`config.mk`:
```
export PLATFORM = ihp-sg13g2
export DESIGN_NAME = mem_arbiter
export DESIGN_NICKNAME = d
export VERILOG_FILES = /design/src/rtl/mem_pkg.sv /design/src/rtl/mem_lane_fmt.sv /design/src/rtl/mem_arbiter.sv
export SDC_FILE = /design/constraint.sdc
export NUM_CORES = 1
export LEC_CHECK = 0
export ABC_CLOCK_PERIOD_IN_PS = 1320
export BUFFER_PORTS_ARGS = -buffer_cell sg13g2_buf_1
export CAP_MARGIN = 40
export CORE_ASPECT_RATIO = 0.5
export CORE_MARGIN = 25
export CORE_UTILIZATION = 48
export DETAILED_ROUTE_END_ITERATION = 8
export MAX_ROUTING_LAYER = Metal4
export PLACE_DENSITY = 0.81
export SYNTH_ARGS = -nofsm -noshare
export SYNTH_HDL_FRONTEND = slang
export SYNTH_HIERARCHICAL = 1
export SYNTH_SLANG_ARGS = --single-unit
```
`constraint.sdc`:
```
create_clock -name clock -period 1.32 [get_ports clock]
set_input_delay 0.132 -clock clock [delete_from_list [all_inputs] [get_ports clock]]
set_output_delay 0.132 -clock clock [all_outputs]
set_load 0.005 [all_outputs]
```
`src/rtl/mem_pkg.sv`:
```
// mem_pkg: shared encodings for the memory arbiter.
//   Size encodings (SZ_*), FSM state type, captured-request payload,
//   bus widths and the default starvation limit.
package mem_pkg;

  localparam int unsigned ADDR_W           = 18;
  localparam int unsigned DATA_W           = 32;
  localparam int unsigned LANES            = 4;
  localparam int unsigned STARVE_LIMIT_DEF = 4;

  localparam logic [1:0] SZ_BYTE = 2'b00;
  localparam logic [1:0] SZ_HALF = 2'b01;
  localparam logic [1:0] SZ_WORD = 2'b10;

  typedef enum logic [1:0] {
    IDLE   = 2'd0,
    ACCESS = 2'd1,
    RESP   = 2'd2
  } state_t;

  // Request captured at grant time; fetches are stored as aligned word loads.
  typedef struct packed {
    logic              fetch;
    logic              we;
    logic [1:0]        size;
    logic [ADDR_W-1:0] addr;
    logic [DATA_W-1:0] wdata;
  } req_t;

endpackage

```
`src/rtl/mem_lane_fmt.sv`:
```
// mem_lane_fmt: combinational big-endian lane formatter.
//   size, offset : access size encoding and byte offset within the word
//   wdata        : right-justified store data
//   rdata        : raw RAM word
//   mask, wlane  : store byte-lane enables and lane-replicated store data
//   rfmt         : load result, zero-extended (0 when misaligned)
//   misaligned   : halfword at odd offset or word at nonzero offset
module mem_lane_fmt
  import mem_pkg::*;
(
  input  logic [1:0]        size,
  input  logic [1:0]        offset,
  input  logic [DATA_W-1:0] wdata,
  input  logic [DATA_W-1:0] rdata,
  output logic [LANES-1:0]  mask,
  output logic [DATA_W-1:0] wlane,
  output logic [DATA_W-1:0] rfmt,
  output logic              misaligned
);

  logic [4:0]        shamt;
  logic [DATA_W-1:0] rshift;

  // Offset 0 lives in lane 3, so the byte sits (3 - offset) lanes above bit 0.
  assign shamt  = {~offset, 3'b000};
  assign rshift = rdata >> shamt;

  always_comb begin
    mask       = '0;
    wlane      = wdata;
    rfmt       = '0;
    misaligned = 1'b0;
    case (size)
      SZ_BYTE: begin
        mask  = 4'b1000 >> offset;
        wlane = {4{wdata[7:0]}};
        rfmt  = {24'd0, rshift[7:0]};
      end
      SZ_HALF: begin
        misaligned = offset[0];
        wlane      = {2{wdata[15:0]}};
        if (!offset[0]) begin
          mask = offset[1] ? 4'b0011 : 4'b1100;
          rfmt = offset[1] ? {16'd0, rdata[15:0]} : {16'd0, rdata[31:16]};
        end
      end
      default: begin
        // Word; encoding 11 is treated the same way.
        misaligned = (offset != 2'b00);
        if (offset == 2'b00) begin
          mask = 4'b1111;
          rfmt = rdata;
        end
      end
    endcase
  end

endmodule

```
`src/rtl/mem_arbiter.sv`:
```
// mem_arbiter: arbitrates instruction-fetch and load/store ports onto one RAM.
//   clock, reset          : single clock, synchronous active-high reset
//   fetch*                : fetch request/grant, word response (fetchValid/fetchData)
//   data*                 : load/store request/grant, response with error flag
//   ram*                  : RAM address, read strobe, lane write enables, data
// Sequence per access: grant (IDLE/RESP) -> ACCESS (RAM cycle) -> RESP (Valid).
module mem_arbiter
  import mem_pkg::*;
#(
  parameter int unsigned STARVE_LIMIT = STARVE_LIMIT_DEF
) (
  input  logic              clock,
  input  logic              reset,
  input  logic              fetchReq,
  input  logic [ADDR_W-1:0] fetchAddr,
  output logic              fetchGrant,
  output logic              fetchValid,
  output logic [DATA_W-1:0] fetchData,
  input  logic              dataReq,
  input  logic              dataWe,
  input  logic [1:0]        dataSize,
  input  logic [ADDR_W-1:0] dataAddr,
  input  logic [DATA_W-1:0] dataWData,
  output logic              dataGrant,
  output logic              dataValid,
  output logic              dataErr,
  output logic [DATA_W-1:0] dataRData,
  output logic [ADDR_W-1:0] ramAddress,
  output logic              ramIsRead,
  output logic [LANES-1:0]  ramIsWrite,
  output logic [DATA_W-1:0] ramWriteData,
  output logic              ramByteRead,
  input  logic [DATA_W-1:0] ramData
);

  localparam int unsigned CNT_W = (STARVE_LIMIT < 1) ? 1 : $clog2(STARVE_LIMIT + 1);
  localparam logic [CNT_W-1:0] LIMIT_C = CNT_W'(STARVE_LIMIT);

  state_t            state, state_nxt;
  req_t              cur;
  logic [CNT_W-1:0]  starve_cnt;
  logic [DATA_W-1:0] fetch_data_q, data_rdata_q;
  logic              grant_slot, fetch_win, data_win;
  logic [LANES-1:0]  fmt_mask;
  logic [DATA_W-1:0] fmt_wlane, fmt_rdata;
  logic              fmt_mis;

  assign ramByteRead = 1'b0;

  mem_lane_fmt u_fmt (
    .size       (cur.size),
    .offset     (cur.fetch ? 2'b00 : cur.addr[1:0]),
    .wdata      (cur.wdata),
    .rdata      (ramData),
    .mask       (fmt_mask),
    .wlane      (fmt_wlane),
    .rfmt       (fmt_rdata),
    .misaligned (fmt_mis)
  );

  // Arbitration: data first unless fetch has waited STARVE_LIMIT data grants.
  always_comb begin
    grant_slot = !reset && ((state == IDLE) || (state == RESP));
    fetch_win  = grant_slot && fetchReq && (!dataReq || (starve_cnt == LIMIT_C));
    data_win   = grant_slot && dataReq && !fetch_win;
  end

  // State register.
  always_ff @(posedge clock) begin
    if (reset) state <= IDLE;
    else       state <= state_nxt;
  end

  // Next state and RAM/handshake outputs.
  always_comb begin
    state_nxt    = state;
    fetchGrant   = fetch_win;
    dataGrant    = data_win;
    fetchValid   = 1'b0;
    dataValid    = 1'b0;
    dataErr      = 1'b0;
    ramAddress   = '0;
    ramIsRead    = 1'b0;
    ramIsWrite   = '0;
    ramWriteData = '0;
    case (state)
      IDLE: begin
        if (fetch_win || data_win) state_nxt = ACCESS;
      end
      ACCESS: begin
        state_nxt  = RESP;
        ramAddress = {cur.addr[ADDR_W-1:2], 2'b00};
        if (!fmt_mis) begin
          if (cur.we) begin
            ramIsWrite   = fmt_mask;
            ramWriteData = fmt_wlane;
          end else begin
            ramIsRead = 1'b1;
          end
        end
      end
      RESP: begin
        state_nxt  = (fetch_win || data_win) ? ACCESS : IDLE;
        fetchValid = cur.fetch;
        dataValid  = !cur.fetch;
        dataErr    = !cur.fetch && fmt_mis;
      end
      default: state_nxt = IDLE;
    endcase
    // A reset in ACCESS must not reach the RAM.
    if (reset) begin
      fetchValid   = 1'b0;
      dataValid    = 1'b0;
      dataErr      = 1'b0;
      ramAddress   = '0;
      ramIsRead    = 1'b0;
      ramIsWrite   = '0;
      ramWriteData = '0;
    end
  end

  // Response data: live RAM word in RESP, otherwise the last delivered value.
  always_comb begin
    fetchData = fetch_data_q;
    dataRData = data_rdata_q;
    if (state == RESP) begin
      if (cur.fetch) fetchData = ramData;
      else           dataRData = cur.we ? '0 : fmt_rdata;
    end
    if (reset) begin
      fetchData = '0;
      dataRData = '0;
    end
  end

  // Request capture, starvation counter and held response registers.
  always_ff @(posedge clock) begin
    if (reset) begin
      starve_cnt   <= '0;
      cur          <= '0;
      fetch_data_q <= '0;
      data_rdata_q <= '0;
    end else begin
      if (fetch_win || !fetchReq)
        starve_cnt <= '0;
      else if (data_win && (starve_cnt != LIMIT_C))
        starve_cnt <= starve_cnt + CNT_W'(1);

      if (fetch_win)
        cur <= '{fetch: 1'b1, we: 1'b0, size: SZ_WORD, addr: fetchAddr, wdata: 32'd0};
      else if (data_win)
        cur <= '{fetch: 1'b0, we: dataWe, size: dataSize, addr: dataAddr, wdata: dataWData};

      if (state == RESP) begin
        fetch_data_q <= fetchData;
        data_rdata_q <= dataRData;
      end
    end
  end

endmodule

```
==> impl_metrics.csv, run 1 <==
group,metric,value,unit
status,run_status,"finished with violations",
status,violations,"fanout limit, setup timing",
clocking,root_buffer,"sg13g2_buf_8",
timing,fin_tns_setup,-34.88,ns
synthesis,yosys-top-cells-count,"148 x sg13g2_nand2_1, 123 x sg13g2_dfrbpq_1, 119 x sg13g2_o21ai_1, 89 x sg13g2_inv_1, 76 x sg13g2_a21oi_1",
synthesis,synth-main-ff-cell,"sg13g2_dfrbpq_1",
detailed_routing,wirelength_metal2,24760,um
synthesis,yosys.cell_count.top_type,"sg13g2_nand2_1",
floorplanning,floorplan.tapcells,0,
synthesis,synth.avg_cell_area,14.75,um^2
synthesis,synth_top_cell_by_area,"sg13g2_dfrbpq_1",
detailed_routing,first_pass_iters,5,
critical_path,worst_ep_arrival_time,1.71,ns
global_routing,top_usage_layer,"Metal2",
synthesis,syn_inst,888,
detailed_routing,dr_total_vias,9628,
power,leakagePower,591.7,nW
detailed_routing,wl_metal3,16880,um
timing,rsz0062_at_grt,"yes",
floorplanning,number_of_standard_cell_rows_in_the_floorplan,30,
timing,worst_pin_slew,0.3870,ns
detailed_routing,wl_metal4,8883,um
floorplanning,io-pin-count,232,
detailed_routing,avgViaCountPerCell,6.402,
global_routing,grt_util_metal4,0.01733,
clocking,level_count_of_the_clock_h_tree,5,
timing,timing_max_transition_violations_final,0,
detailed_routing,route.detailed.wl_per_inst,33.59,um
detailed_routing,routed_wl,50520,um
place,gp_routability_congestion,0.6637,
timing,worst_slew_margin_rel,0.8457,
clocking,clk_pin_slew,0.03,ns
floorplanning,coreArea,0.02640,mm^2
timing,layout_worst_path_cycle_share,1.393,
global_routing,overflow,0,
floorplanning,chipHeight,166.8,um
synthesis,flop_and_latch_count_out_of_synthesis,123,
critical_path,critPathKind,"reg2out",
cells_and_area,finish.net_count,1608,
global_routing,grt_pass1_wl,62950,um
detailed_routing,ant_nets,0,
floorplanning,dieArea,0.04732,mm^2
cells_and_area,multi_input_area,0.005861,mm^2
timing,hold-worst-slack,0.005291,ns
place,numPortBuffers,228,
power,power.density_cell_area,589.4,mW/mm^2
global_routing,antenna_found_initial,0,
global_routing,grt_use_total,0.1589,
clocking,clkSinkCount,123,
flow_run,cap_violations,0,
place,dp_hpwl,28400,um
hold_path,hold_path_class,"in2reg",
synthesis,synth.yosys.warnings,4,
floorplanning,die_w,283.6,um
synthesis,syn_area,0.01310,mm^2
power,vdd.ir_drop.worst,0.008329,V
critical_path,crit_path_end_kind,"primary output",
critical_path,timing.critical_path.required,1.19,ns
synthesis,yosys.cell_types.count,37,
critical_path,timing.critical_path.fanout_max,8,
timing,fmaxAchievable,543.8,MHz
cells_and_area,drive_above_1_share,0.1981,
place,dp_worst_setup_slack,-0.05594,ns
timing,drv_fanout,1,
timing,layout_min_cycle_time,1.839,ns
clocking,ctsLongestPathBuffers,3,
critical_path,reg2regPathDepth,15,
global_routing,metal3_usage,0.1336,
synthesis,synth_seq_area_share,0.4599,
cells_and_area,antenna_cells_inserted,0,
timing,final-setup-viol-count,113,
clocking,cts_inserted_buffers,49,
critical_path,worst_setup_path_start_kind,"flop",
global_routing,grt_pass1_vias,8257,
timing,finalClockSkew,0.01269,ns
hold_path,hold_path_depth,3,
global_routing,grt_start_max_net_pins,17,
timing,final_hold_viol_count,0,
global_routing,grt.metal2_usage,0.3323,
floorplanning,start_util,0.4963,
timing,postLayoutSetupSlackWorst,-0.5190,ns
clocking,tritoncts_clock_tree,"done",
detailed_routing,detail_route.drc_violations,0,
cells_and_area,regArea,0.006033,mm^2
detailed_routing,drt-initial-drc-count,1160,
cells_and_area,area_growth_syn_to_layout,54.85,%
synthesis,top_area_cell_type_share_of_the_netlist_area,0.4599,
clocking,clk_latency,0.37,ns
synthesis,netlist_top_cells_area,"sg13g2_dfrbpq_1 46%, sg13g2_o21ai_1 8.2%, sg13g2_nand2_1 8.2%",
cells_and_area,final_layout_fill_cell_count,971,
[area by class of cell]
type,instances,area share
clock buffers,49,0.07414
clock inverters,5,0.001341
inverters,92,0.02585
multi-input cells,598,0.2889
flip-flops and latches,123,0.2974
tie cells,126,0.04507
repair buffers,511,0.2674
[logic make-up (layout without fill, tap and decap cells)]
group           after synthesis  count (layout)  share of synthesized area
buf+inv                     165             657                     0.1163
xor+xnor                      3               3                   0.003324
simple gates                347             347                     0.2214
mux                          24              24                    0.03324
other cells                   2             126                   0.001108
compound gates              224             224                     0.1646
flops                       123             123                     0.4599
[layer usage]
| layer | share of wire | vias up |
|---|---|---|
| Metal1 | - | 4115 |
| Metal2 | 0.49 | 4481 |
| Metal5 | 0 | - |
| Metal4 | 0.18 | 0 |
| Metal3 | 0.33 | 1032 |
[power breakdown]
| group | internal (W) | switching, W |
|---|---|---|
| registers | 0.00524 | 0.0000719 |
| logic | 0.000653 | 0.000771 |
| clock network | 0.00360 | 0.00162 |
[cells in the final DEF, fill, tap and decap left out, types with 25 or more instances in the layout]
cell type	n
sg13g2_buf_2	109
sg13g2_dlygate4sd3_1	81
sg13g2_buf_8	63
sg13g2_nand2_1	115
sg13g2_dfrbpq_1	119
sg13g2_o21ai_1	119
sg13g2_nor2_1	25
sg13g2_a21oi_1	44
sg13g2_nand3_1	28
sg13g2_inv_1	90
sg13g2_tiehi	123
sg13g2_a21oi_2	33
sg13g2_and2_1	72
sg13g2_buf_1	276
sg13g2_nand2_2	34
[stage by stage]
step                      total power (W)  instances  utilization  instance area, um^2
final                             0.01196       1504       0.7685                20290
after global placement           0.006209       1277       0.5913                15610
after global routing              0.01223       1504       0.7685                20290
after detailed placement         0.006238       1277       0.5913                15610
after CTS                         0.01158       1447       0.7377                19470
after floorplan                  0.005944       1012            -                14000
[path summary, 6_finish.rpt]
check                       startpoint                            end  slack, ns
setup / recovery  cur[32]$_SDFFE_PP0P_                   dataRData[6]      -0.52
hold / removal             ramData[23]  fetch_data_q[23]$_SDFFE_PP0P_      0.005
hold reg to reg   cur[24]$_SDFFE_PP0P_           cur[24]$_SDFFE_PP0P_       0.29
setup reg to reg  cur[53]$_SDFFE_PP0P_  fetch_data_q[26]$_SDFFE_PP0P_      -0.29
[sequential cells by signal, summed over array words and instances, names as in the netlist]
name          count
cur              54
data_rdata_q     32
fetch_data_q     32
starve_cnt        3
state             2
[worst max-delay path, cell delays in order (launching register included)]
cell             delay (ns)
sg13g2_dfrbpq_1        0.18
sg13g2_nor2b_2         0.10
sg13g2_buf_2           0.11
sg13g2_nor3_2          0.34
sg13g2_nand2_1         0.22
sg13g2_nand4_1         0.13
sg13g2_inv_1           0.07
sg13g2_o21ai_1         0.09
sg13g2_buf_2           0.10
[timing repair]
action / CTS / global route
endpoints found under the hold margin: 63 / 0
hold buffers: 81 / 0
pin swaps: 34 / 53
endpoints found under the setup margin: 120 / 123
setup buffers: 35 / 59
resized for setup: 172 / 85
Power figures use the tool's default switching activity.
==> inputs of run 2 (changes only) <==
Settings changed: ABC_CLOCK_PERIOD_IN_PS 1320 to 1600, MAX_ROUTING_LAYER Metal4 to unset.
Clock period 1.32 ns to 1.6 ns, I/O delays scaled along.
==> impl_metrics.csv, run 2 (synthesis results as in run 1) <==
group,metric,value,unit
power,power.density_cell_area,498.1,mW/mm^2
timing,final-setup-viol-count,68,
critical_path,timing.critical_path.max_delay_family,"buffers and inverters",
place,dp.cells,1267,
place,dp_hpwl,28080,um
detailed_routing,route.detailed.wl_per_inst,26.54,um
detailed_routing,detail_route.drc_violations,0,
power,leakagePower,614.1,nW
clocking,cts_inserted_buffers,49,
detailed_routing,wl_metal4,3836,um
cells_and_area,finish.net_count,1570,
timing,fmaxAchievable,577.8,MHz
floorplanning,number_of_standard_cell_rows_in_the_floorplan,30,
floorplanning,coreArea,0.02640,mm^2
detailed_routing,wl_metal3,12560,um
timing,timing_max_transition_violations_final,0,
cells_and_area,largest-register,"cur",
place,dpl-instance-area,0.01543,mm^2
critical_path,worst_path_largest_cell_delay,0.20,ns
floorplanning,start_util,0.4963,
cells_and_area,stdcell_area,0.01930,mm^2
timing,hold-worst-slack,0.01358,ns
floorplanning,die_w,283.6,um
cells_and_area,drive_above_1_share,0.1589,
clocking,clk_latency,0.36,ns
clocking,ctsLongestPathBuffers,3,
critical_path,path_cells,"buf_8 > nor2b_2 > buf_2 > inv_4 > nand2_2 > inv_4 > and2_2 > buf_1 > and2_2 > inv_4 > o21ai_1 > buf_2",
timing,worst_slew_margin_rel,0.8815,
floorplanning,floorplan.tapcells,0,
status,violations,"fanout limit, setup timing",
critical_path,crit_path_end_kind,"primary output",
cells_and_area,number_of_flip_flops_under_the_largest_register_name,54,
cells_and_area,layout_commonest_cell,"sg13g2_buf_1",
power,vdd.ir_drop.worst,0.01222,V
critical_path,timing.critical_path.buf_inv,7,
cells_and_area,layout.cells.most_common_list,"272 x sg13g2_buf_1, 145 x sg13g2_nand2_1, 123 x sg13g2_tiehi, 120 x sg13g2_dfrbpq_1, 119 x sg13g2_o21ai_1",
detailed_routing,wirelength_metal2,22470,um
timing,fin_tns_setup,-5.181,ns
detailed_routing,ant_nets,0,
critical_path,critPathKind,"reg2out",
floorplanning,dieArea,0.04732,mm^2
clocking,tritoncts_clock_tree,"done",
cells_and_area,regArea,0.006031,mm^2
timing,drv_fanout,1,
cells_and_area,final_layout_fill_cell_count,1120,
detailed_routing,first_pass_iters,5,
place,numPortBuffers,228,
detailed_routing,dr_total_vias,8423,
detailed_routing,drt-initial-drc-count,738,
global_routing,overflow,0,
global_routing,grt_pass1_vias,7804,
critical_path,worst_setup_path_start_kind,"flop",
critical_path,worst_ep_arrival_time,1.57,ns
timing,worst_pin_slew,0.2971,ns
detailed_routing,routed_wl,38910,um
clocking,clk_pin_slew,0.02,ns
clocking,root_buffer,"sg13g2_buf_8",
status,run_status,"finished with violations",
clocking,clkSinkCount,123,
global_routing,grt_start_max_net_pins,17,
critical_path,critical_path.most_common_cell,"sg13g2_inv_4",
critical_path,timing.critical_path.required,1.44,ns
timing,layout_min_cycle_time,1.731,ns
power,power.total,0.009612,W
hold_path,hold_path_class,"in2reg",
detailed_routing,avgViaCountPerCell,5.746,
global_routing,grt_pass1_wl,56300,um
cells_and_area,area_growth_syn_to_layout,47.29,%
timing,postLayoutSetupSlackWorst,-0.1306,ns
cells_and_area,multi_input_area,0.005599,mm^2
timing,rsz0062_at_grt,"yes",
cells_and_area,layout_top_registers,"cur (54), data_rdata_q (32), fetch_data_q (32)",
clocking,level_count_of_the_clock_h_tree,5,
cells_and_area,antenna_cells_inserted,0,
place,gp_routability_congestion,0.5198,
cells_and_area,post_layout_instance_count_excluding_filler_cells,1466,
critical_path,critical_path.slowest_cell,"sg13g2_dfrbpq_2",
floorplanning,chipHeight,166.8,um
timing,final_hold_viol_count,0,
floorplanning,io-pin-count,232,
global_routing,antenna_found_initial,0,
critical_path,timing.critical_path.fanout_max,5,
flow_run,cap_violations,0,
timing,finalClockSkew,0.007759,ns
global_routing,grt_use_total,0.1018,
timing,layout_worst_path_cycle_share,1.082,
[run 2: cell count changes in the layout (fill, tap and decap cells not counted), moves of 3 or more]
cell	before	now
sg13g2_inv_1	90	76
sg13g2_buf_8	63	54
sg13g2_buf_4	9	12
sg13g2_nand2_1	115	145
sg13g2_a21oi_2	33	5
sg13g2_dlygate4sd3_1	81	69
sg13g2_buf_16	22	16
sg13g2_buf_1	276	272
sg13g2_inv_2	4	17
sg13g2_nand2_2	34	4
sg13g2_a21oi_1	44	72
sg13g2_buf_2	109	99
[run 2: power by group]
group,switching (W),total (W),internal (W)
Clock,0.00122,0.00419,0.00297
Sequential,0.0000549,0.00438,0.00432
Combinational,0.000541,0.00105,0.000509
[run 2: timing repair]
item                                    CTS  global route
resized for setup                        76           114
hold buffers                             68             1
pin swaps                                30            45
endpoints found under the hold margin    51             1
setup buffers                            42            45
endpoints found under the setup margin   90           121
[run 2: layout make-up]
cell class,instances,share of cell area
multi-input combinational,598,0.2901
sequential,123,0.3125
inverter,92,0.02868
clock buffer,49,0.07794
clock inverter,5,0.001410
timing repair buffer,473,0.2419
tie,126,0.04739
[run 2: worst paths after layout]
check | start | end | slack, ns | depth (start not counted)
setup reg to reg | cur[53]$_SDFFE_PP0P_ | data_rdata_q[0]$_SDFFE_PP0P_ | -0.05 | 17
setup / recovery | cur[53]$_SDFFE_PP0P_ | dataRData[31] | -0.13 | 12
hold reg to reg | cur[25]$_SDFFE_PP0P_ | cur[25]$_SDFFE_PP0P_ | 0.28 | 2
hold / removal | dataSize[1] | cur[51]$_SDFFE_PP0P_ | 0.01 | 3
[run 2: through the flow]
stage | setup slack [ns] | utilization
floorplan | 0.2798 | -
global placement | 0.1321 | 0.5844
detailed placement | 0.08543 | 0.5844
CTS | -0.06995 | 0.7054
global route | -0.2138 | 0.7310
finish | -0.1306 | 0.7310
[run 2: metal layers]
metal / vias up / track usage / part of all wire
Metal1: 4029 / - / -
Metal2: 3828 / 0.2977 / 0.58
Metal3: 560 / 0.1220 / 0.32
Metal4: 6 / 0.007674 / 0.099
Metal5: - / 0 / 0.0011
[run 2: tightest hold or removal path: cells and delay by family]
family / cells / cell delay, ns
AND/OR/NAND/NOR: 2 / 0.12
buffers and inverters: 1 / 0.05
==> inputs of run 3 (changes only) <==
--- a/config.mk
+++ b/config.mk
@@ -7,5 +7,5 @@
 export LEC_CHECK = 0
 export ABC_CLOCK_PERIOD_IN_PS = 1600
-export BUFFER_PORTS_ARGS = -buffer_cell sg13g2_buf_1
+export BUFFER_PORTS_ARGS = -buffer_cell sg13g2_buf_4
 export CAP_MARGIN = 40
 export CORE_ASPECT_RATIO = 0.5
==> constraint.sdc (replaced) <==
create_clock -name clock -period 1.6 [get_ports clock]
set_input_delay 0.48 -clock clock [delete_from_list [all_inputs] [get_ports clock]]
set_output_delay 0.48 -clock clock [all_outputs]
set_load 0.005 [all_outputs]
==> impl_metrics.csv, run 3 (synthesis results as in run 1) <==
group,metric,value,unit
timing,layout_min_cycle_time,2.271,ns
cells_and_area,area_growth_syn_to_layout,62.58,%
timing,rsz0062_at_grt,"yes",
global_routing,grt_pass1_vias,8146,
critical_path,crit_path_end_kind,"flop",
global_routing,antenna_found_initial,0,
timing,layout_worst_path_cycle_share,1.419,
global_routing,top_usage_layer,"Metal2",
power,power.share.combinational,0.128,
detailed_routing,routed_wl,50330,um
clocking,clkSinkCount,123,
timing,finalClockSkew,0.008895,ns
critical_path,critPathKind,"reg2reg",
power,sw_frac_of_total,0.2069,
floorplanning,die_w,283.6,um
timing,fmaxAchievable,440.4,MHz
cells_and_area,finish.net_count,1574,
critical_path,worst_ep_arrival_time,2.48,ns
critical_path,reg2regPathDepth,22,
global_routing,grt_util_metal4,0.01508,
hold_path,hold_path_depth,2,
flow_run,cap_violations,0,
critical_path,worst_setup_path_start_kind,"flop",
floorplanning,number_of_standard_cell_rows_in_the_floorplan,30,
detailed_routing,detail_route.drc_violations,0,
cells_and_area,drive_above_1_share,0.3347,
critical_path,timing.critical_path.required,1.81,ns
floorplanning,chipHeight,166.8,um
global_routing,grt_start_max_net_pins,17,
power,seq_power_share,0.439,
global_routing,grt.metal2_usage,0.3177,
hold_path,hold_path_class,"reg2reg",
power,p_int,0.007912,W
critical_path,timing.critical_path.fanout_max,5,
timing,hold-worst-slack,0.2848,ns
clocking,hold_buffers,0,
timing,final-setup-viol-count,119,
critical_path,ff2ff_setup_slack,-0.67,ns
detailed_routing,route.detailed.wl_per_inst,34.24,um
cells_and_area,layout_commonest_cell,"sg13g2_buf_4",
cells_and_area,largest-register,"cur",
cells_and_area,antenna_cells_inserted,0,
cells_and_area,layout_top_registers,"cur (54), data_rdata_q (32), fetch_data_q (32)",
cells_and_area,number_of_flip_flops_under_the_largest_register_name,54,
power,switching_power,0.002064,W
power,share_clk_of_total_power,0.433,
global_routing,grt_pass1_wl,60930,um
clocking,clk_latency,0.37,ns
power,vdd.ir_drop.worst,0.009940,V
clocking,ctsLongestPathBuffers,3,
global_routing,metal3_usage,0.1332,
floorplanning,io-pin-count,232,
detailed_routing,dr_total_vias,9454,
clocking,tritoncts_clock_tree,"done",
clocking,root_buffer,"sg13g2_buf_8",
floorplanning,dieArea,0.04732,mm^2
power,power.density_cell_area,468.4,mW/mm^2
status,run_status,"finished with violations",
detailed_routing,avgViaCountPerCell,6.431,
global_routing,grt_use_total,0.1110,
place,dp_hpwl,30080,um
timing,worst_slew_margin_rel,0.9070,
place,dpl-instance-area,0.01793,mm^2
detailed_routing,ant_nets,0,
place,gp_routability_congestion,0.5087,
clocking,clk_pin_slew,0.03,ns
status,violations,"fanout limit, setup timing",
global_routing,overflow,0,
clocking,level_count_of_the_clock_h_tree,5,
timing,timing_max_transition_violations_final,0,
place,numPortBuffers,228,
cells_and_area,final_layout_fill_cell_count,877,
detailed_routing,first_pass_iters,5,
power,leakagePower,574.0,nW
timing,postLayoutSetupSlackWorst,-0.6708,ns
floorplanning,start_util,0.4963,
cells_and_area,layout.cells.most_common_list,"218 x sg13g2_buf_4, 170 x sg13g2_buf_1, 123 x sg13g2_tiehi, 119 x sg13g2_o21ai_1, 117 x sg13g2_dfrbpq_1",
timing,drv_fanout,1,
floorplanning,coreArea,0.02640,mm^2
timing,worst_pin_slew,0.2331,ns
timing,fin_tns_setup,-44.29,ns
floorplanning,floorplan.tapcells,0,
clocking,cts_inserted_buffers,49,
cells_and_area,stdcell_area,0.02130,mm^2
timing,final_hold_viol_count,0,
detailed_routing,drt-initial-drc-count,1160,
==> run 3: path summary, 6_finish.rpt <==
| path | from | to |
|---|---|---|
| min reg2reg | cur[26]$_SDFFE_PP0P_ | cur[26]$_SDFFE_PP0P_ |
| min | cur[26]$_SDFFE_PP0P_ | cur[26]$_SDFFE_PP0P_ |
| max reg2reg | cur[32]$_SDFFE_PP0P_ | data_rdata_q[2]$_SDFFE_PP0P_ |
| max | cur[32]$_SDFFE_PP0P_ | data_rdata_q[2]$_SDFFE_PP0P_ |
==> run 3: metrics by stage <==
stage                     utilization  setup slack, ns  total power (W)  std cells
after floorplan                     -         0.006771         0.004906       1012
after global placement         0.6785          -0.1122         0.005296       1337
after detailed placement       0.6790          -0.1979         0.005320       1339
after CTS                      0.7727          -0.3834         0.009620       1440
after global routing           0.8069          -0.7517          0.01023       1470
final                          0.8069          -0.6708         0.009977       1470
==> run 3: routing by layer <==
| layer | routed length (um) | share of wire | vias to the layer above |
|---|---|---|---|
| Metal5 | 182 | 0.0036 | - |
| Metal1 | - | - | 4047 |
| Metal2 | 25350 | 0.50 | 4376 |
| Metal3 | 16610 | 0.33 | 992 |
| Metal4 | 8181 | 0.16 | 39 |
==> run 3: what timing repair did <==
item                                    4_1_cts  5_1_grt
endpoints found under the setup margin      120      124
setup buffers                                48       36
pin swaps                                    51       44
gates resized for setup                     117      102
==> run 3: power by group through the flow <==
stage	sequential, W	combinational [W]	clock (W)
after global placement	0.00440	0.000897	0
after floorplan	0.00438	0.000523	0
after detailed placement	0.00440	0.000917	0
after CTS	0.00437	0.00104	0.00421
final	0.00438	0.00128	0.00432
after global routing	0.00439	0.00135	0.00449
==> run 3: worst max-delay path, stage by stage, from the launching register on <==
cell and delay (ns):
sg13g2_dfrbpq_1 0.19, sg13g2_nor2b_2 0.17, sg13g2_xor2_1 0.19, sg13g2_buf_8 0.12, sg13g2_buf_8 0.07, sg13g2_nand3_1 0.09
sg13g2_nand4_1 0.12, sg13g2_inv_1 0.08, sg13g2_buf_2 0.09, sg13g2_buf_1 0.06, sg13g2_buf_1 0.06, sg13g2_buf_1 0.06
sg13g2_buf_1 0.06, sg13g2_buf_1 0.06, sg13g2_buf_1 0.06, sg13g2_buf_1 0.06, sg13g2_buf_1 0.06, sg13g2_buf_1 0.06
sg13g2_buf_1 0.07, sg13g2_buf_1 0.08, sg13g2_buf_1 0.07, sg13g2_buf_1 0.07, sg13g2_o21ai_1 0.15
==> run 3: final cells by class <==
type                    count  area [um^2]  share of cell area
clock inverters             5        27.22            0.001278
multi-input cells         598         5929              0.2784
clock buffers              49         1504             0.07061
flip-flops and latches    123         6037              0.2834
tie cells                 126        914.5             0.04293
repair buffers            477         6330              0.2972
inverters                  92        558.8             0.02624
